<file path="src/rtl/tdc_event_buffer_if.sv">
// Event stream bundle: TDC codes in, buffered codes out to the histogram builder.
// Handshake: an input code is offered while tdcValid=1; an output code is delivered in each cycle with wrEn=1, and the buffer only pops when rdy=1.
interface tdc_event_buffer_if #(
    parameter int NP = 10
) ();
    logic          tdcValid;
    logic [NP-1:0] tdcCode;
    logic          rdy;
    logic [NP-1:0] roughData;
    logic          wrEn;

    modport master (
        input  tdcValid,
        input  tdcCode,
        input  rdy,
        output roughData,
        output wrEn
    );

    modport slave (
        output tdcValid,
        output tdcCode,
        output rdy,
        input  roughData,
        input  wrEn
    );
endinterface

</file>
<file path="src/rtl/tdc_event_buffer.sv">
// Gated TDC event FIFO between the TDC and the histogram builder. It is sequenced by
// acquisition and laser-cycle pulses. fsm_state exposes the controller state for debug.
module tdc_event_buffer #(
    parameter int NP     = 10,
    parameter int DEPTH  = 8,
    parameter int CYCLES = 1024
) (
    input  logic                   clk,
    input  logic                   res,
    input  logic                   acqStart,
    input  logic                   laserSync,
    input  logic [NP-1:0]          gateMin,
    input  logic [NP-1:0]          gateMax,
    output logic [15:0]            cycleCount,
    output logic [15:0]            dropCount,
    output logic                   busy,
    output logic                   acqDone,
    output logic [2:0]             fsm_state,
    tdc_event_buffer_if.master     bus
);

    localparam int          AW    = $clog2(DEPTH);
    localparam logic [15:0] CYC_L = 16'(CYCLES);

    typedef enum logic [2:0] {
        S_IDLE  = 3'd0,
        S_ARM   = 3'd1,
        S_ACQ   = 3'd2,
        S_DRAIN = 3'd3,
        S_DONE  = 3'd4
    } state_t;

    state_t state, state_next;

    logic [NP-1:0] mem [DEPTH];
    logic [AW:0]   wr_ptr, rd_ptr;
    logic          full, empty;
    logic          in_gate, term_sync, push_window, cand, push, drop, pop;

    assign full  = (wr_ptr[AW] != rd_ptr[AW]) && (wr_ptr[AW-1:0] == rd_ptr[AW-1:0]);
    assign empty = (wr_ptr == rd_ptr);

    assign in_gate   = (bus.tdcCode >= gateMin) && (bus.tdcCode <= gateMax);
    assign term_sync = (state == S_ACQ) && laserSync && (cycleCount == CYC_L);

    // The laserSync that opens the acquisition also opens the window; the one that closes it does not.
    assign push_window = ((state == S_ACQ) && !term_sync) || ((state == S_ARM) && laserSync);
    assign cand        = push_window && bus.tdcValid && in_gate;
    assign push        = cand && !full;
    assign drop        = cand && full;
    assign pop         = ((state == S_ACQ) || (state == S_DRAIN)) && !empty && bus.rdy;

    always_ff @(posedge clk) begin
        if (res) state <= S_IDLE;
        else     state <= state_next;
    end

    always_comb begin
        state_next = state;
        case (state)
            S_IDLE:  if (acqStart)  state_next = S_ARM;
            S_ARM:   if (laserSync) state_next = S_ACQ;
            S_ACQ:   if (term_sync) state_next = S_DRAIN;
            S_DRAIN: if (empty)     state_next = S_DONE;
            S_DONE:                 state_next = S_IDLE;
            default:                state_next = S_IDLE;
        endcase
    end

    assign busy      = (state == S_ACQ) || (state == S_DRAIN);
    assign acqDone   = (state == S_DONE);
    assign fsm_state = state;

    always_ff @(posedge clk) begin
        if (push) mem[wr_ptr[AW-1:0]] <= bus.tdcCode;
    end

    always_ff @(posedge clk) begin
        if (res) begin
            wr_ptr        <= '0;
            rd_ptr        <= '0;
            bus.wrEn      <= 1'b0;
            bus.roughData <= '0;
        end else begin
            if (push) wr_ptr <= wr_ptr + 1'b1;
            if (pop)  rd_ptr <= rd_ptr + 1'b1;
            bus.wrEn <= pop;
            if (pop) bus.roughData <= mem[rd_ptr[AW-1:0]];
        end
    end

    always_ff @(posedge clk) begin
        if (res) begin
            cycleCount <= '0;
        end else if ((state == S_IDLE) && acqStart) begin
            cycleCount <= '0;
        end else if ((state == S_ARM) && laserSync) begin
            cycleCount <= 16'd1;
        end else if ((state == S_ACQ) && laserSync && (cycleCount < CYC_L)) begin
            cycleCount <= cycleCount + 16'd1;
        end
    end

    // A full FIFO drops even when a pop frees a slot in the same cycle.
    always_ff @(posedge clk) begin
        if (res) begin
            dropCount <= '0;
        end else if ((state == S_IDLE) && acqStart) begin
            dropCount <= '0;
        end else if (drop && (dropCount != 16'hFFFF)) begin
            dropCount <= dropCount + 16'd1;
        end
    end

endmodule
</file>
<file path="src/flat_wrapper.sv">
// flat-port wrapper written by rule: the top's interface ports become plain ports
module tdc_event_buffer_flat 
#(
    parameter int NP     = 10,
    parameter int DEPTH  = 8,
    parameter int CYCLES = 1024
)
  (clk, res, acqStart, laserSync, gateMin, gateMax, cycleCount, dropCount, busy, acqDone, fsm_state, bus_tdcValid, bus_tdcCode, bus_rdy, bus_roughData, bus_wrEn);
  tdc_event_buffer_if #(.NP(NP)) bus_i ();
  input  logic clk;
  input  logic res;
  input  logic acqStart;
  input  logic laserSync;
  input  logic [NP-1:0] gateMin;
  input  logic [NP-1:0] gateMax;
  output logic [15:0] cycleCount;
  output logic [15:0] dropCount;
  output logic busy;
  output logic acqDone;
  output logic [2:0] fsm_state;
  input wire logic [$bits(bus_i.tdcValid)-1:0] bus_tdcValid;
  input wire logic [$bits(bus_i.tdcCode)-1:0] bus_tdcCode;
  input wire logic [$bits(bus_i.rdy)-1:0] bus_rdy;
  output wire logic [$bits(bus_i.roughData)-1:0] bus_roughData;
  output wire logic [$bits(bus_i.wrEn)-1:0] bus_wrEn;
  assign bus_i.tdcValid = bus_tdcValid;
  assign bus_i.tdcCode = bus_tdcCode;
  assign bus_i.rdy = bus_rdy;
  assign bus_roughData = bus_i.roughData;
  assign bus_wrEn = bus_i.wrEn;
  tdc_event_buffer #(.NP(NP), .DEPTH(DEPTH), .CYCLES(CYCLES)) u_core (.clk(clk), .res(res), .acqStart(acqStart), .laserSync(laserSync), .gateMin(gateMin), .gateMax(gateMax), .cycleCount(cycleCount), .dropCount(dropCount), .busy(busy), .acqDone(acqDone), .fsm_state(fsm_state), .bus(bus_i));
endmodule
</file>
<file path="config.mk">
export PLATFORM = ihp-sg13g2
export DESIGN_NAME = tdc_event_buffer_flat
export DESIGN_NICKNAME = d
export VERILOG_FILES = /design/src/rtl/tdc_event_buffer_if.sv /design/src/rtl/tdc_event_buffer.sv /design/src/flat_wrapper.sv
export SDC_FILE = /design/constraint.sdc
export NUM_CORES = 1
export LEC_CHECK = 0
export BUFFER_PORTS_ARGS = -buffer_cell sg13g2_buf_4
export CAP_MARGIN = 20
export CORE_UTILIZATION = 60
export CTS_BUF_LIST = sg13g2_buf_4 sg13g2_buf_8
export CTS_CLUSTER_DIAMETER = 50
export CTS_CLUSTER_SIZE = 4
export DETAILED_ROUTE_END_ITERATION = 10
export PLACE_DENSITY = 0.92
export SKIP_LAST_GASP = 1
export SYNTH_ARGS = -nofsm -noshare
export SYNTH_HDL_FRONTEND = slang
export SYNTH_SLANG_ARGS = --single-unit
export TNS_END_PERCENT = 30
</file>
<file path="constraint.sdc">
create_clock -name clk -period 2.4 [get_ports clk]
set_clock_uncertainty 0.2 [all_clocks]
set_input_delay 0.48 -clock clk [delete_from_list [all_inputs] [get_ports clk]]
set_output_delay 0.48 -clock clk [all_outputs]
set_load 0.03 [all_outputs]
</file>
<file path="ihp-sg13g2_excerpts/config.mk">
# From ihp-sg13g2/config.mk (excerpt)
# A value set with ?= is a default, which the design's own settings replace.
export DONT_USE_CELLS += \
sg13g2_lgcp_1 \
sg13g2_sighold \
sg13g2_slgcp_1 \
sg13g2_dfrbp_2
export MIN_ROUTING_LAYER    ?= Metal2
export MAX_ROUTING_LAYER    ?= Metal5
</file>
<file path="ihp-sg13g2_excerpts/tech.lef">
# From ihp-sg13g2/lef/sg13g2_tech.lef (excerpt)
LAYER Metal2
  TYPE ROUTING ;
  DIRECTION VERTICAL ;
  PITCH 0.48 ;
  WIDTH 0.20 ;
END Metal2
LAYER Metal3
  TYPE ROUTING ;
  DIRECTION HORIZONTAL ;
  PITCH 0.42 ;
  WIDTH 0.20 ;
END Metal3
LAYER Metal4
  TYPE ROUTING ;
  DIRECTION VERTICAL ;
  PITCH 0.48 ;
  WIDTH 0.20 ;
END Metal4
LAYER Metal5
  TYPE ROUTING ;
  DIRECTION HORIZONTAL ;
  PITCH 0.42 ;
  WIDTH 0.20 ;
END Metal5
# From ihp-sg13g2/lef/sg13g2_stdcell.lef (excerpt)
SITE CoreSite
  CLASS CORE ;
  SIZE 0.48 BY 3.78 ;
END CoreSite
</file>
<file path="ihp-sg13g2_excerpts/setRC.tcl">
# From ihp-sg13g2/setRC.tcl (excerpt)
# Resistance in kohm and capacitance in pF, per um of wire. Final timing uses extracted values instead.
set_layer_rc -layer Metal2 -resistance 2.53519E-03 -capacitance 1.69121E-04
set_layer_rc -layer Metal3 -resistance 1.54329E-03 -capacitance 1.82832E-04
set_layer_rc -layer Metal4 -resistance 6.31424E-04 -capacitance 1.66454E-04
set_layer_rc -layer Metal5 -resistance 6.84051E-04 -capacitance 8.57431E-05
set_wire_rc -signal -resistance 2.07259E-03 -capacitance 1.73072E-04
set_wire_rc -clock -resistance 2.48603E-03 -capacitance 1.44812E-04
</file>
<file path="ihp-sg13g2_excerpts/cells.lib">
/* Excerpt of the cell library that the flow read, with its values unchanged. It holds, for a
   selection of cell families, the type with the most total area after synthesis (run 1). Some cells
   of the worst setup path after synthesis (run 1) are included. Delay tables are given for some
   arcs of that path. Further tables are examples, with their first few index points only.
   Everything else is left out. */
/* ihp-sg13g2/lib/sg13g2_stdcell_typ_1p20V_25C.lib */
library (sg13g2_stdcell_typ_1p20V_25C) {
  delay_model : table_lookup;
  capacitive_load_unit (1,pf);
  leakage_power_unit : "1pW";
  time_unit : "1ns";
  voltage_unit : "1V";
  nom_temperature : 25;
  nom_voltage : 1.2;
  operating_conditions (sg13g2_stdcell_typ_1p20V_25C) {
    process : 1;
    temperature : 25;
    voltage : 1.2;
  }
  lu_table_template (TIMING_DELAY_7x7ds1) {
    variable_1 : input_net_transition;
    variable_2 : total_output_net_capacitance;
  }
  power_lut_template (passive_POWER_7x1ds1) {
    variable_1 : input_transition_time;
  }
  cell (sg13g2_a21oi_1) {
    area : 9.072;
    cell_leakage_power : 114.477;
    pin (Y) {
      direction : "output";
      function : "!((A1*A2)+B1)";
    }
    pin (A1) {
      direction : "input";
      capacitance : 0.00301392;
    }
    pin (A2) {
      direction : "input";
      capacitance : 0.00304949;
    }
    pin (B1) {
      direction : "input";
      capacitance : 0.00287829;
    }
  }
  cell (sg13g2_buf_4) {
    area : 14.5152;
    pin (X) {
      direction : "output";
      function : "A";
      timing () {
        related_pin : "A";
        timing_sense : positive_unate;
        timing_type : combinational;
        cell_fall (TIMING_DELAY_7x7ds1) {
          index_1 ("0.0186, 0.0966, 0.174, 0.3294, 0.6408, 1.263, 2.5074");
          index_2 ("0.001, 0.0936, 0.156, 0.2592, 0.432, 0.72, 1.2");
          values ( \
            "0.0624446, 0.126646, 0.162059, 0.219971, 0.3164, 0.47678, 0.744084", \
            "0.0998451, 0.165055, 0.200625, 0.258456, 0.354944, 0.515315, 0.782426", \
            "0.124525, 0.191821, 0.227359, 0.285247, 0.381483, 0.541902, 0.809068", \
            "0.159644, 0.231784, 0.267445, 0.325087, 0.421314, 0.581694, 0.848629", \
            "0.206049, 0.287523, 0.324136, 0.381138, 0.476863, 0.636349, 0.903047", \
            "0.260422, 0.356317, 0.393672, 0.451581, 0.546171, 0.704788, 0.970741", \
            "0.316414, 0.433542, 0.476436, 0.536923, 0.632485, 0.792146, 1.05667" \
          );
        }
      }
    }
    pin (A) {
      direction : "input";
      capacitance : 0.00370215;
    }
  }
  cell (sg13g2_dfrbpq_1) {
    area : 48.9888;
    cell_leakage_power : 510.516;
    pin (Q) {
      direction : "output";
      function : "IQ";
    }
    pin (CLK) {
      direction : "input";
      capacitance : 0.00276968;
      internal_power () {
        rise_power (passive_POWER_7x1ds1) {
          index_1 ("0.0186, 0.0966");
          values ( \
            "0.0110468, 0.0106605" \
          );
        }
      }
    }
    pin (D) {
      direction : "input";
      capacitance : 0.00141962;
    }
    pin (RESET_B) {
      direction : "input";
      capacitance : 0.00508666;
    }
    ff (IQ,IQN) {
      clear : "RESET_B'";
      clocked_on : "CLK";
      next_state : "D";
    }
  }
  cell (sg13g2_mux2_1) {
    area : 18.144;
    cell_leakage_power : 246.339;
    pin (X) {
      direction : "output";
      function : "(!S*A0)+(S*A1)";
    }
    pin (A0) {
      direction : "input";
      capacitance : 0.00278055;
    }
    pin (A1) {
      direction : "input";
      capacitance : 0.00288461;
    }
    pin (S) {
      direction : "input";
      capacitance : 0.00505031;
    }
  }
  cell (sg13g2_nor2_1) {
    area : 7.2576;
    cell_leakage_power : 82.9235;
    pin (Y) {
      direction : "output";
      function : "!(A+B)";
    }
    pin (A) {
      direction : "input";
      capacitance : 0.00304068;
    }
    pin (B) {
      direction : "input";
      capacitance : 0.00291906;
    }
  }
  cell (sg13g2_nor4_2) {
    area : 21.7728;
    pin (Y) {
      direction : "output";
      function : "!(A+B+C+D)";
      timing () {
        related_pin : "A";
        timing_sense : negative_unate;
        timing_type : combinational;
        cell_rise (TIMING_DELAY_7x7ds1) {
          index_1 ("0.0186, 0.0966, 0.174, 0.3294, 0.6408, 1.263, 2.5074");
          index_2 ("0.001, 0.0468, 0.078, 0.1296, 0.216, 0.36, 0.6");
          values ( \
            "0.111204, 0.386114, 0.570494, 0.875226, 1.38517, 2.23498, 3.65122", \
            "0.13666, 0.41212, 0.597162, 0.9026, 1.41326, 2.26325, 3.67965", \
            "0.153314, 0.431654, 0.616906, 0.92241, 1.43355, 2.28362, 3.69974", \
            "0.175937, 0.465974, 0.651832, 0.95763, 1.47227, 2.31937, 3.73643", \
            "0.202236, 0.523651, 0.715443, 1.02435, 1.53574, 2.3867, 3.80406", \
            "0.226634, 0.61119, 0.819002, 1.14323, 1.66535, 2.51877, 3.93516", \
            "0.251214, 0.738489, 0.981652, 1.3404, 1.89618, 2.77534, 4.20275" \
          );
        }
      }
    }
    pin (A) {
      direction : "input";
      capacitance : 0.00575888;
    }
    pin (B) {
      direction : "input";
      capacitance : 0.00571716;
    }
    pin (C) {
      direction : "input";
      capacitance : 0.00567206;
    }
    pin (D) {
      direction : "input";
      capacitance : 0.00553397;
    }
  }
  cell (sg13g2_or3_1) {
    area : 12.7008;
    pin (X) {
      direction : "output";
      function : "(A+B+C)";
      timing () {
        related_pin : "A";
        timing_sense : positive_unate;
        timing_type : combinational;
        cell_fall (TIMING_DELAY_7x7ds1) {
          index_1 ("0.0186, 0.0966, 0.174, 0.3294, 0.6408, 1.263, 2.5074");
          index_2 ("0.001, 0.0234, 0.039, 0.0648, 0.108, 0.18, 0.3");
          values ( \
            "0.132965, 0.207909, 0.245782, 0.305111, 0.401713, 0.561634, 0.828192", \
            "0.159973, 0.235072, 0.273302, 0.332383, 0.429097, 0.589222, 0.855583", \
            "0.178827, 0.255109, 0.293378, 0.352727, 0.449475, 0.60967, 0.876495", \
            "0.206622, 0.286128, 0.324857, 0.384753, 0.481679, 0.642128, 0.908467", \
            "0.24427, 0.330144, 0.37013, 0.430836, 0.528326, 0.689079, 0.955634", \
            "0.289258, 0.387902, 0.430569, 0.492616, 0.591322, 0.751431, 1.01868", \
            "0.342983, 0.462711, 0.511699, 0.57969, 0.682165, 0.843963, 1.11106" \
          );
        }
      }
    }
    pin (A) {
      direction : "input";
      capacitance : 0.00259423;
    }
    pin (B) {
      direction : "input";
      capacitance : 0.00252763;
    }
    pin (C) {
      direction : "input";
      capacitance : 0.00240308;
    }
  }
  cell (sg13g2_xor2_1) {
    area : 14.5152;
    cell_leakage_power : 184.817;
    pin (X) {
      direction : "output";
      function : "(A^B)";
    }
    pin (A) {
      direction : "input";
      capacitance : 0.00574527;
    }
    pin (B) {
      direction : "input";
      capacitance : 0.00513561;
    }
  }
}
</file>
# == Yosys cells after proc, flatten, opt, wreduce, memory -nomap -nowiden ==
# Memories as Yosys holds them, arrays and structs flattened. A register that Yosys moved wholly into a read port is not among the register bits.
# Cells that the tools add are included.
# classes
order_cmp,3
add_sub_neg,4
muxes,9
n_eq_ne,13
reduce_logical,25
# ops
cell,count
"adder 16 x 1 -> 16 bit, second input constant",2
"== test 16 x 11 -> 1 bit, second input constant",1
"less-than comparator 16 x 11 -> 1 bit, second input constant",1
"!= test 16 bit, second input constant",1
logical AND 1 bit,15
2-to-1 mux 3 bit,4
case mux 3 bit (4 select lines),1
>= comparator 10 bit,1
<= comparator 10 bit,1
"adder 4 x 1 -> 4 bit, second input constant",2
"== test 3 x 2 -> 1 bit, second input constant",2
== test 4 bit,1
2-to-1 mux 1 bit,4
"!= test 2 x 1 -> 1 bit, second input constant",2
"!= test 2 bit, second input constant",2
AND reduction 4 bit,1
"== test 3 x 1 -> 1 bit, second input constant",1
== test 3 bit,1
"== test 3 bit, second input constant",1
logical NOT 1 bit,3
logical NOT 3 bit,1
OR reduction 3 bit,1
logical OR 1 bit,2
nonzero test 2 bit,1
other kinds (2),2
# totals
mem_count,1
mem_bits_rw,80
regBits,44
output_inout_bits,48
elab_cells,62
inputBits,36
# mem_list
memory,depth,word_bits,rd,rd_clocked_by_memory_dff,write_ports,line_no,source
u_core.mem,8,10,1,1,1,tdc_event_buffer.sv:35,logic [NP-1:0] mem [DEPTH];

# == Longest topological paths before layout ==
# Gate-level depths: netlist (run 1).
# logic_depth
depth_word,11
ltp_mapped,11
ltp_nobuf,8

# == Worst setup path before layout (run 1) ==
# Ideal clock, no wire load.
# synth_timing
kind,input-to-reg
startpoint,input bus_tdcCode[2]
endpoint,memory u_core.mem[5][1]
cell_stages,10
t_arrival_ns,1.790
slack_ns,0.288
cell_sequence,buf_4 > nand2_1 > a221oi_1 > nor4_1 > or3_1 > buf_4 > nor4_2 > and4_1 > buf_2 > mux2_1
# synth_between
elab_chain_cells,6
# synth_lines
item,line_no,source
start: declaration,flat_wrapper.sv:22,input wire logic [$bits(bus_i.tdcCode)-1:0] bus_tdcCode;
>= comparator 10 bit / <= comparator 10 bit (equally long branches),tdc_event_buffer.sv:43,assign in_gate = (bus.tdcCode >= gateMin) && (bus.tdcCode <= gateMax);
logical AND 1 bit (*),tdc_event_buffer.sv:43,
logical AND 1 bit (*),tdc_event_buffer.sv:48,assign cand = push_window && bus.tdcValid && in_gate;
logical AND 1 bit (*),tdc_event_buffer.sv:49,assign push = cand && !full;
2-to-1 mux 1 bit (*),tdc_event_buffer.sv:75,if (push) mem[wr_ptr[AW-1:0]] <= bus.tdcCode;
2-to-1 mux 1 bit (implied by the code) (*),tdc_event_buffer.sv:75,
end: declaration,tdc_event_buffer.sv:35,
# Every way passes the cells marked *; elsewhere a longest branch is shown, timed or not.

# == Worst setup path after layout (run 1) ==
# layout_timing
startpoint,"register u_core.state[0], in the netlist u_core.fsm_state[0]"
endpoint,register u_core.cycleCount[10]
# layout_between
elab_chain_cells,3
# layout_lines
item,line_no,source
start: declaration,tdc_event_buffer.sv:33,"state_t state, state_next;"
start signal: assignment,tdc_event_buffer.sv:55,else state <= state_next;
"== test 3 x 1 -> 1 bit, or another cell as far along",tdc_event_buffer.sv:97,end else if ((state == S_ARM) && laserSync) begin
logical AND 1 bit (on tied branches),"tdc_event_buffer.sv:97, tdc_event_buffer.sv:95, tdc_event_buffer.sv:99",
OR reduction 3 bit (no line) / logical AND 1 bit (equally long branches),n/a,
end signal: assignment,tdc_event_buffer.sv:100,cycleCount <= cycleCount + 16'd1;
end: declaration,tdc_event_buffer.sv:14,"output logic [15:0] cycleCount,"
# Several ways; a longest one is shown, not always the timed one.
# A chain may end at the register's enable or synchronous reset.

# == Use of the excerpt's cells after synthesis (run 1) ==
# synth_cells_by_type
cell,count,area_um2
dfrbpq_1,134,6564.5
mux2_1,82,1487.8
nor2_1,40,290.3
a21oi_1,31,281.2
xor2_1,17,246.8
buf_4,10,145.2
nor4_2,3,65.3
or3_1,2,25.4
other types (25),289,3372.9
all cells,608,12479.3

# == Cell delays on the worst setup path before layout (run 1) ==
# Ideal clock, no wire load.
# synth_launch
kind,input-to-reg
input_arrival_ns,0.4800
# synth_path_arcs
cell,pins,edge_in_out,in_slew_ns,load_pF,cell_delay_ns
buf_4,A->X,rise->rise,0.0000,0.0288,0.0836
nand2_1,A->Y,rise->fall,0.0449,0.0030,0.0466
a221oi_1,B2->Y,fall->rise,0.0345,0.0060,0.1577
nor4_1,B->Y,rise->fall,0.1442,0.0056,0.0912
or3_1,A->X,fall->fall,0.0590,0.0036,0.1555
buf_4,A->X,fall->fall,0.0361,0.0205,0.0844
nor4_2,A->Y,fall->rise,0.0311,0.0113,0.1769
and4_1,D->X,rise->rise,0.1732,0.0027,0.1942
buf_2,A->X,rise->rise,0.0389,0.0510,0.1421
mux2_1,S->X,rise->fall,0.1126,0.0014,0.1777
# synth_capture
t_arrival_ns,1.7897
required_ns,2.0776
slack_ns,0.2879

==> reports/qor.txt, run 1 <==
Status: finished, violations left
Failing checks: fanout limit
Top-count cell post-synth: dfrbpq_1
Mean Syn Cell Area: 20.53 µm²
Share of the synthesized area in the top cell type: 0.5260
First-pass GRT wire length: 39020 µm
Vias in the first global route: 5579
Vias/cell: 5.965
Slew margin rel.: 0.8281
Final wirelength: 24860 µm
Logic pwr share: 0.082
Yosys top cell by area: dfrbpq_1
Fraction of layout cells with a size suffix above 1: 0.1680
Highest cell delay on the worst timing path: 0.27 ns
Die X: 179.2 µm
DRC errors left: 0
Sw frac: 0.1737
Kind of critical path: reg -> reg
Antenna diodes: 0
Most frequent cells after synthesis: 134 x dfrbpq_1, 82 x mux2_1, 40 x nor2_1
DR iter-0 viols: 351
Primary FF master, synth: dfrbpq_1
Gr usage total: 0.1071
Sequential power share: 0.540
Worst Max-Slew Pin Slew: 0.4310 ns
Max cap viols: 0
Dpl hpwl: 17680 µm
Antenna Nets Post-Route: 0
Peak VDD IR: 4.359 mV
Gr ovfl total: 0
Critical Path RT: 2.36 ns
CP Max Fanout: 8
Full die area: 32120 µm²
Seq/Total Area, Yosys: 0.5260
Internal: 4.910 mW
Routed len/inst: 27.84 µm
Arr. time, crit path: 2.13 ns
Die Span Y: 179.2 µm
NetSw: 1.033 mW
Max clock buf depth: 3
Fmax: 0.4593 GHz
Critical path's slowest cell: and4_1
Period Utilization, post-route: 0.9071
TritonCTS clock tree: built
Clock power frac: 0.377
GPL Wtd Cong: 0.5486
IO Port Bufs: 83
Cells after synthesis: 608
Power Total: 5.943 mW
Drt first pass iters: 5
Hold Crit Class: reg -> reg
PwrDens: 376.0 nW/µm²
Placed Cells incl. Taps: 836
RSZ-0062 raised after global routing: no
Final Core Density: 0.7875
Worst setup SP type: flip-flop
Core region area: 20070 µm²
Antenna violations before repair: 0
Pleak: 399.2 nW
Post-layout min period: 2.177 ns
Initial Util: 0.6217
Routed vias: 5327
Ys Warns: 1
Area grow syn2layout: 26.67%
Final max-slew violation count: 0
Final hold viol count: 0
#FFs+latches synth: 134
Finished Layout Cells: 893
CTS HTree Levels: 5
Pre-CTS setup slack: -0.1268 ns
Post-CTS Resized: 0
# IOs: 84
Mapped cell area: 12480 µm²
Pins over their fanout limit: 1
Num rows: 37
Worst skew pair latency: 0.31 ns
Reg2reg setup slack: 0.22 ns
Worst path cell trace: buf_1 -> nor2_1 -> and4_1 -> nand4_1 -> nor2_1 -> and4_1 -> nand4_1 -> a21oi_1
PnR worst setup slack: 0.2228 ns
Largest net degree at the start of global routing: 17
Clk slew on worst S/H paths: 0.02 ns
Root Buffer: buf_8
Post-synth cell types: 33
CTS buffer count: 49
Top cells by area, synth: dfrbpq_1 53%, mux2_1 12%, mux4_1 6.1%, nor2_1 2.3%, a21oi_1 2.3%
Final net count: 925
# Taps: 0
Final-report setup violation count: 0
CTS sink count: 134
CP endpoint kind: flip-flop
-- power groups by stage --
stage / Combinational (mW) / Clock, mW / Sequential, mW
after floorplan: 0.336 / 0 / 3.22
after global placement: 0.448 / 0 / 3.23
after detailed placement: 0.470 / 0 / 3.23
after CTS: 0.481 / 2.25 / 3.21
after global routing: 0.533 / 2.35 / 3.22
final: 0.489 / 2.24 / 3.21
-- metal layers --
layer	up-vias	global-route usage	routed length [µm]
Metal2	2446	0.2813	13750
Metal3	180	0.1580	10090
Metal5	-	0	30
Metal4	5	0.002525	989
Metal1	2696	-	-
-- path summary, 6_finish.rpt --
check / from / to / depth (start not counted)
worst max-delay path: u_core.fsm_state[0]$_SDFFE_PP0P_ / u_core.cycleCount[10]$_SDFFE_PP0P_ / 8
worst min-delay path: u_core.cycleCount[12]$_SDFFE_PP0P_ / u_core.cycleCount[12]$_SDFFE_PP0P_ / 1
worst max register to register: u_core.fsm_state[0]$_SDFFE_PP0P_ / u_core.cycleCount[10]$_SDFFE_PP0P_ / 8
worst min register to register: u_core.cycleCount[12]$_SDFFE_PP0P_ / u_core.cycleCount[12]$_SDFFE_PP0P_ / 1
-- placed cells by master, fill, tap and decap left out --
cell and count:
a21o_1 17, or4_1 2, nand2b_1 12, nor4_2 3, and2_1 20, nor2b_2 3
a221oi_1 4, nor2_1 40, nand3_1 26, nor3_1 9, buf_8 51, a22oi_1 3
nand3b_1 3, xnor2_1 13, nor4_1 8, o21ai_1 20, tiehi 134, or2_1 1
mux2_1 82, nor2b_1 23, mux4_1 20, dfrbpq_1 134, and4_1 5, buf_1 47
xor2_1 17, buf_4 83, and3_1 3, inv_1 31, or3_1 2, a21oi_1 31
buf_2 10, nand4_1 10, nand2_1 26
-- timing repair --
item                       in CTS  in global routing
hold buffers                    0                  0
setup buffers                   0                  2
setup endpoints to repair       0                  1
-- stage by stage --
step | hold slack [ns] | setup TNS [ns] | instance area (µm²)
3_3_place_gp | 0.07765 | 0 | 14600
4_1_cts | 0.09404 | 0 | 15790
3_5_place_dp | 0.08593 | -6.031 | 14600
5_1_grt | 0.1129 | 0 | 15810
6_report | 0.09218 | 0 | 15810
2_1_floorplan | 0.09858 | 0 | 13440
-- critical path, delay by kind of cell, from the launching register on --
kind | cells | cell delay, ns
flops | 1 | 0.21
buf+inv | 1 | 0.16
simple gates | 6 | 1.31
compound gates | 1 | 0.15
-- cell families (layout without fill, tap and decap cells) --
group,after synthesis,in the layout,share of synthesized area
AO/OA/AOI/OAI,75,75,0.06164
XOR/XNOR,30,30,0.03489
buffers and inverters,70,222,0.05176
flip-flops,134,134,0.5260
multiplexers,102,102,0.1803
other,1,134,0.0005816
AND/OR/NAND/NOR,196,196,0.1448
-- state kept, by name, summed over array words and instances (netlist names) --
name / flops
u_core.bus.roughData: 10
u_core.dropCount: 16
u_core.bus.wrEn: 1
u_core.fsm_state: 3
u_core.mem: 80
u_core.wr_ptr: 4
u_core.cycleCount: 16
u_core.rd_ptr: 4
-- layout make-up --
type	instances	area, µm²
sequential	134	6565
clock buffer	49	1156
tie	134	972.5
multi-input combinational	403	5262
fill	710	4266
clock inverter	6	32.66
inverter	25	136.1
timing repair buffer	142	1684
Power figures use the tool's default switching activity.
==> inputs of run 2 (changes only) <==
==> constraint.sdc (replaced) <==
create_clock -name clk -period 2.4 [get_ports clk]
set_clock_uncertainty 0.2 [all_clocks]
set_input_delay 0.12 -clock clk [delete_from_list [all_inputs] [get_ports clk]]
set_output_delay 0.12 -clock clk [all_outputs]
set_load 0.03 [all_outputs]
==> reports/qor.txt, run 2 (synthesis gave the netlist of run 1 again) <==
Placed Cells incl. Taps: 825 (-1.3%)
Metal2 wire length: 14930 µm (+8.5%)
Gr usage total: 0.1184 (+0.01126)
Final wirelength: 27920 µm (+12%)
Antenna diodes: 0 (unchanged)
Pleak: 402.1 nW (+0.73%)
Design area: 15910 µm² (+0.65%)
Area grow syn2layout: 27.49%
Final max-slew violation count: 0 (unchanged)
Antenna violations before repair: 0 (unchanged)
Sw frac: 0.1808 (+0.007099)
CP most frequent cell: buf_2
CTS buffer count: 49 (unchanged)
WHS Path Cells: 3 (+2)
CP endpoint kind: flip-flop
Post-layout min period: 2.339 ns (+0.1622 ns)
Dpl hpwl: 17640 µm (-0.19%)
Highest cell delay on the worst timing path: 0.24 ns (-0.03 ns)
Initial Util: 0.6217 (unchanged)
Post-DP Area: 14540 µm² (-0.42%)
Hold_sp: bus_tdcCode[1]
Worst Max-Slew Pin Slew: 0.4110 ns (-0.02003 ns)
Max clock buf depth: 3 (unchanged)
CTS HTree Levels: 5 (unchanged)
Worst Hold Endpoint: u_core.mem[0][1]$_DFFE_PP_
RSZ-0062 raised after global routing: yes
Sequential power share: 0.537 (-0.003)
Core region area: 20070 µm² (unchanged)
Vias/cell: 6.388 (+7.1%)
Pins over their fanout limit: 1 (unchanged)
Clk slew on worst S/H paths: 0.03 ns (about the same)
Final hold viol count: 0 (unchanged)
Kind of critical path: reg -> reg
Hold Crit Class: in -> reg
CTS sink count: 134 (unchanged)
Post-CTS Resized: 0 (unchanged)
Largest net degree at the start of global routing: 17 (unchanged)
Routed vias: 5717 (+7.3%)
Period Utilization, post-route: 0.9747 (+0.06757)
Final Core Density: 0.7926 (+0.005152)
Most frequent cells in the layout: 134 x dfrbpq_1, 134 x tiehi, 85 x buf_4
Die X: 179.2 µm (unchanged)
Setup TNS: 0 ns (unchanged)
# IOs: 84 (unchanged)
Final-report setup violation count: 0 (unchanged)
Fraction of layout cells with a size suffix above 1: 0.1642 (-0.003727)
Drt first pass iters: 4 (-1)
Fmax: 0.4275 GHz (-6.9%)
Metal3 routed WL: 10870 µm (+7.8%)
Delay-heaviest family, CP: simple AND/OR/NAND/NOR gates
# Taps: 0 (unchanged)
Max reg flops: 80 (unchanged)
Critical path's slowest cell: dfrbpq_1
Worst path cell trace: nor4_1 -> nand4_1 -> o21ai_1 -> o21ai_1 -> nand4_1 -> buf_2 -> nor4_2 -> buf_2 -> and4_1 -> buf_2 -> mux2_1
Worst setup SP type: flip-flop
Num rows: 37 (unchanged)
Reg-to-Reg Start: u_core.cycleCount[4]$_SDFFE_PP0P_
DR iter-0 viols: 455 (+30%)
Antenna Nets Post-Route: 0 (unchanged)
Worst reg-to-reg path cell count: 11 (+3)
Failing checks: fanout limit
Slew margin rel.: 0.8361 (+0.007989)
Internal: 4.914 mW (about the same)
IO Port Bufs: 83 (unchanged)
Max cap viols: 0 (unchanged)
Root Buffer: buf_8
GPL Wtd Cong: 0.5418 (-1.2%)
Logic pwr share: 0.086 (+0.004)
Finished Layout Cells: 895 (+0.22%)
Full die area: 32120 µm² (unchanged)
Clock power frac: 0.378 (about the same)
Worst skew pair latency: 0.30 ns (about the same)
Reg-to-reg endpoint: u_core.mem[5][6]$_DFFE_PP_
Critical Path RT: 2.37 ns (about the same)
TritonCTS clock tree: built
CP Buf/Inv Count: 3 (+2)
Routed len/inst: 31.20 µm (+12%)
Reg2reg setup slack: 0.06 ns (-0.16 ns)
Gr ovfl total: 0 (unchanged)
Peak VDD IR: 7.957 mV (+83%)
Arr. time, crit path: 2.31 ns (+0.18 ns)
Metal4 wire len: 2103 µm (+110%)
NetSw: 1.085 mW (+5.1%)
PwrDens: 377.1 nW/µm² (+0.30%)
Die Span Y: 179.2 µm (unchanged)
Hold slack final: 0.01923 ns (-0.07295 ns)
Vias in the first global route: 5735 (+2.8%)
First-pass GRT wire length: 42560 µm (+9.1%)
CP Max Fanout: 8 (unchanged)
Status: finished, violations left
Final net count: 927 (+0.22%)
DRC errors left: 0 (unchanged)
run 2: repair_timing:
action / in CTS / in global routing
setup buffers: 0 / 9
hold buffers: 6 / 0
endpoints found under the setup margin: 0 / 65
hold endpoints to repair: 19 / 0
run 2: worst min-delay path, stage by stage:
cell and delay (ns):
buf_4 0.07, buf_1 0.16, mux2_1 0.14
run 2: through the flow:
step	total power, mW	worst slack, ns
6_report	6.000	0.06068
5_1_grt	6.157	-0.08291
4_1_cts	5.960	0.01551
3_5_place_dp	3.695	0.1156
3_3_place_gp	3.673	0.1901
2_1_floorplan	3.559	0.5336
run 2: worst max path at each step:
| stage | end | startpoint | depth (start not counted) | slack (ns) |
|---|---|---|---|---|
| 2_1_floorplan | u_core.cycleCount[9]$_SDFFE_PP0P_ | u_core.fsm_state[1]$_SDFFE_PP0P_ | 10 | 0.53 |
| 3_3_place_gp | u_core.mem[4][4]$_DFFE_PP_ | bus_tdcCode[3] | 11 | 0.19 |
| 3_5_place_dp | u_core.mem[4][4]$_DFFE_PP_ | bus_tdcCode[3] | 11 | 0.12 |
| 4_1_cts | u_core.mem[6][4]$_DFFE_PP_ | bus_tdcCode[0] | 12 | 0.02 |
| 5_1_grt | u_core.mem[5][6]$_DFFE_PP_ | u_core.cycleCount[4]$_SDFFE_PP0P_ | 11 | -0.08 |
| 6_report | u_core.mem[5][6]$_DFFE_PP_ | u_core.cycleCount[4]$_SDFFE_PP0P_ | 11 | 0.06 |
run 2: metal layers:
layer	global-route usage	part of all wire	vias to the layer above
Metal1	-	-	2703
Metal2	0.3154	0.53	2723
Metal3	0.1636	0.39	287
Metal4	0.01234	0.075	4
Metal5	0	0.00064	-
run 2: final cells by class:
class / count / area, µm²
inverter: 25 / 136.1
tie: 134 / 972.5
clock inverter: 6 / 32.66
multi-input combinational: 403 / 5262
sequential: 134 / 6565
fill: 669 / 4162
clock buffer: 49 / 1156
timing repair buffer: 144 / 1787
run 2: power groups by stage:
stage | combinational (mW) | clock (mW) | sequential, mW
after floorplan | 0.336 | 0 | 3.22
after global placement | 0.438 | 0 | 3.23
after detailed placement | 0.456 | 0 | 3.24
after CTS | 0.488 | 2.25 | 3.22
after global routing | 0.552 | 2.38 | 3.23
final | 0.513 | 2.27 | 3.22
==> inputs of run 3 (changes only) <==
==> constraint.sdc (replaced) <==
create_clock -name clk -period 2.8 [get_ports clk]
set_clock_uncertainty 0.2 [all_clocks]
set_input_delay 0.14 -clock clk [delete_from_list [all_inputs] [get_ports clk]]
set_output_delay 0.14 -clock clk [all_outputs]
set_load 0.03 [all_outputs]
==> reports/qor.txt, run 3 (synthesis gave the netlist of run 1 again) <==
Power Total: 5.079 mW (-15%)
Worst path cell trace: dlygate4sd3_1 -> buf_4 -> nor2b_1 -> nand4_1 -> o21ai_1 -> o21ai_1 -> nand4_1 -> nor4_2 -> nand4_1 -> buf_1 -> mux2_1
Gr ovfl total: 0 (unchanged)
Peak VDD IR: 3.023 mV (-62%)
Fmax: 0.4031 GHz
Reg2reg setup slack: 0.38 ns (+0.32 ns)
Worst Max-Slew Pin Slew: 0.3791 ns (-0.03189 ns)
Critical path's slowest cell: dlygate4sd3_1
Worst setup SP type: primary input
Antenna diodes: 0 (unchanged)
Core region area: 20070 µm² (unchanged)
RSZ-0062 raised after global routing: no
Arr. time, crit path: 2.46 ns (+0.15 ns)
Placed Cells incl. Taps: 823 (-0.24%)
Final net count: 914 (-1.4%)
Final max-slew violation count: 0 (unchanged)
# IOs: 84 (unchanged)
Antenna Nets Post-Route: 0 (unchanged)
Max clock buf depth: 3 (unchanged)
CTS HTree Levels: 5 (unchanged)
CTS sink count: 134 (unchanged)
Largest net degree at the start of global routing: 17 (unchanged)
CP endpoint kind: flip-flop
CP Max Fanout: 8 (unchanged)
First-pass GRT wire length: 37960 µm (-11%)
Vias in the first global route: 5518 (-3.8%)
Full die area: 32120 µm² (unchanged)
Pins over their fanout limit: 1 (unchanged)
IO Port Bufs: 83 (unchanged)
Max reg flops: 80 (unchanged)
Area of the multi-input gates: 5262 µm² (unchanged)
Clk slew on worst S/H paths: 0.03 ns (about the same)
CTS buffer count: 49 (unchanged)
Routed vias: 5309 (-7.1%)
CP startpoint: laserSync
Routed len/inst: 27.48 µm (-12%)
# Taps: 0 (unchanged)
Post-layout min period: 2.480 ns
Dpl hpwl: 18090 µm (+2.5%)
Reg-to-Reg Start: u_core.cycleCount[4]$_SDFFE_PP0P_
Pleak: 398.9 nW (-0.80%)
Fillers: 725 (+8.4%)
Num rows: 37 (unchanged)
DRC errors left: 0 (unchanged)
Highest cell delay on the worst timing path: 0.39 ns (+0.15 ns)
PnR worst setup slack: 0.3195 ns (+0.2588 ns)
Gr usage total: 0.1034 (-0.01501)
Delay-heaviest family, CP: simple AND/OR/NAND/NOR gates
Vias/cell: 6.019 (-5.8%)
TritonCTS clock tree: built
GPL Wtd Cong: 0.5406 (-0.22%)
Most frequent cells in the layout: 134 x dfrbpq_1, 134 x tiehi, 83 x buf_4
Hold_sp: bus_tdcCode[3]
Fraction of layout cells with a size suffix above 1: 0.1587 (-0.005516)
Setup bufs post-CTS: 0 (unchanged)
Initial Util: 0.6217 (unchanged)
DR iter-0 viols: 278 (-39%)
Hold Crit Class: in -> reg
Pre-CTS setup slack: 0.3949 ns (+0.2793 ns)
Final wirelength: 24230 µm (-13%)
Setup TNS: 0 ns (unchanged)
Worst skew pair latency: 0.30 ns (about the same)
Slew margin rel.: 0.8488 (+0.01272)
Final-report setup violation count: 0 (unchanged)
Period Utilization, post-route: 0.8859
Seq. cell area: 6565 µm² (unchanged)
Area grow syn2layout: 25.94%
CP Buf/Inv Count: 3 (unchanged)
Die X: 179.2 µm (unchanged)
Kind of critical path: in -> reg
Failing checks: fanout limit
Antenna violations before repair: 0 (unchanged)
Root Buffer: buf_8
Critical Path RT: 2.78 ns (+0.41 ns)
Drt first pass iters: 5 (+1)
Finished Layout Cells: 882 (-1.5%)
CP most frequent cell: nand4_1
Max cap viols: 0 (unchanged)
Final hold viol count: 0 (unchanged)
Status: finished, violations left
Die Span Y: 179.2 µm (unchanged)
PwrDens: 323.2 nW/µm² (-14%)
run 3: cell count changes in the layout (fill, tap and decap cells not counted), sizes merged:
cell	delta
dlygate4sd3	-2
buf	-11
run 3: worst paths after layout:
check | endpoint | cells past startpoint
max | u_core.mem[1][2]$_DFFE_PP_ | 11
min | u_core.mem[0][3]$_DFFE_PP_ | 3
max reg2reg | u_core.mem[1][2]$_DFFE_PP_ | 9
min reg2reg | u_core.cycleCount[11]$_SDFFE_PP0P_ | 1
run 3: metal layers:
layer	GRT usage	up-vias	part of all wire	routed length, µm
Metal1	-	2674	-	-
Metal2	0.2741	2471	0.56	13490
Metal3	0.1515	160	0.41	9830
Metal4	0.001122	4	0.037	890
Metal5	0	-	0.00078	19
run 3: what timing repair did:
item,in CTS,in global routing
endpoints found under the hold margin,15,0
gates resized for setup,0,0
hold buffers,4,0
run 3: final cells by class:
cell class,instances,share of cell area
repair buffers,131,0.1014
flip-flops and latches,134,0.4177
tie cells,134,0.06188
multi-input cells,403,0.3348
clock buffers,49,0.07354
inverters,25,0.008659
clock inverters,6,0.002078
run 3: worst reg2reg max path, delay by kind of cell (launching register included):
family | cells | stage delay, ns
buffers and inverters | 1 | 0.26
muxes | 1 | 0.19
AOI/OAI and AO/OA | 2 | 0.25
DFF | 1 | 0.24
and+or+nand+nor | 5 | 1.16
run 3: metrics by stage:
step	cell area, µm²	hold WS [ns]	utilization
2_1_floorplan	13440	0.03672	-
6_report	15720	0.02140	0.7830
4_1_cts	15720	0.01433	0.7830
5_1_grt	15720	0.01739	0.7830
3_3_place_gp	14460	0.07810	0.7205
3_5_place_dp	14460	0.09946	0.7205
run 3: power breakdown:
part | total, mW | internal (mW) | switching, mW
Clock | 1.91 | 1.28 | 0.623
Combinational | 0.416 | 0.210 | 0.206
Sequential | 2.76 | 2.71 | 0.0411
Total | 5.08 | 4.21 | 0.871
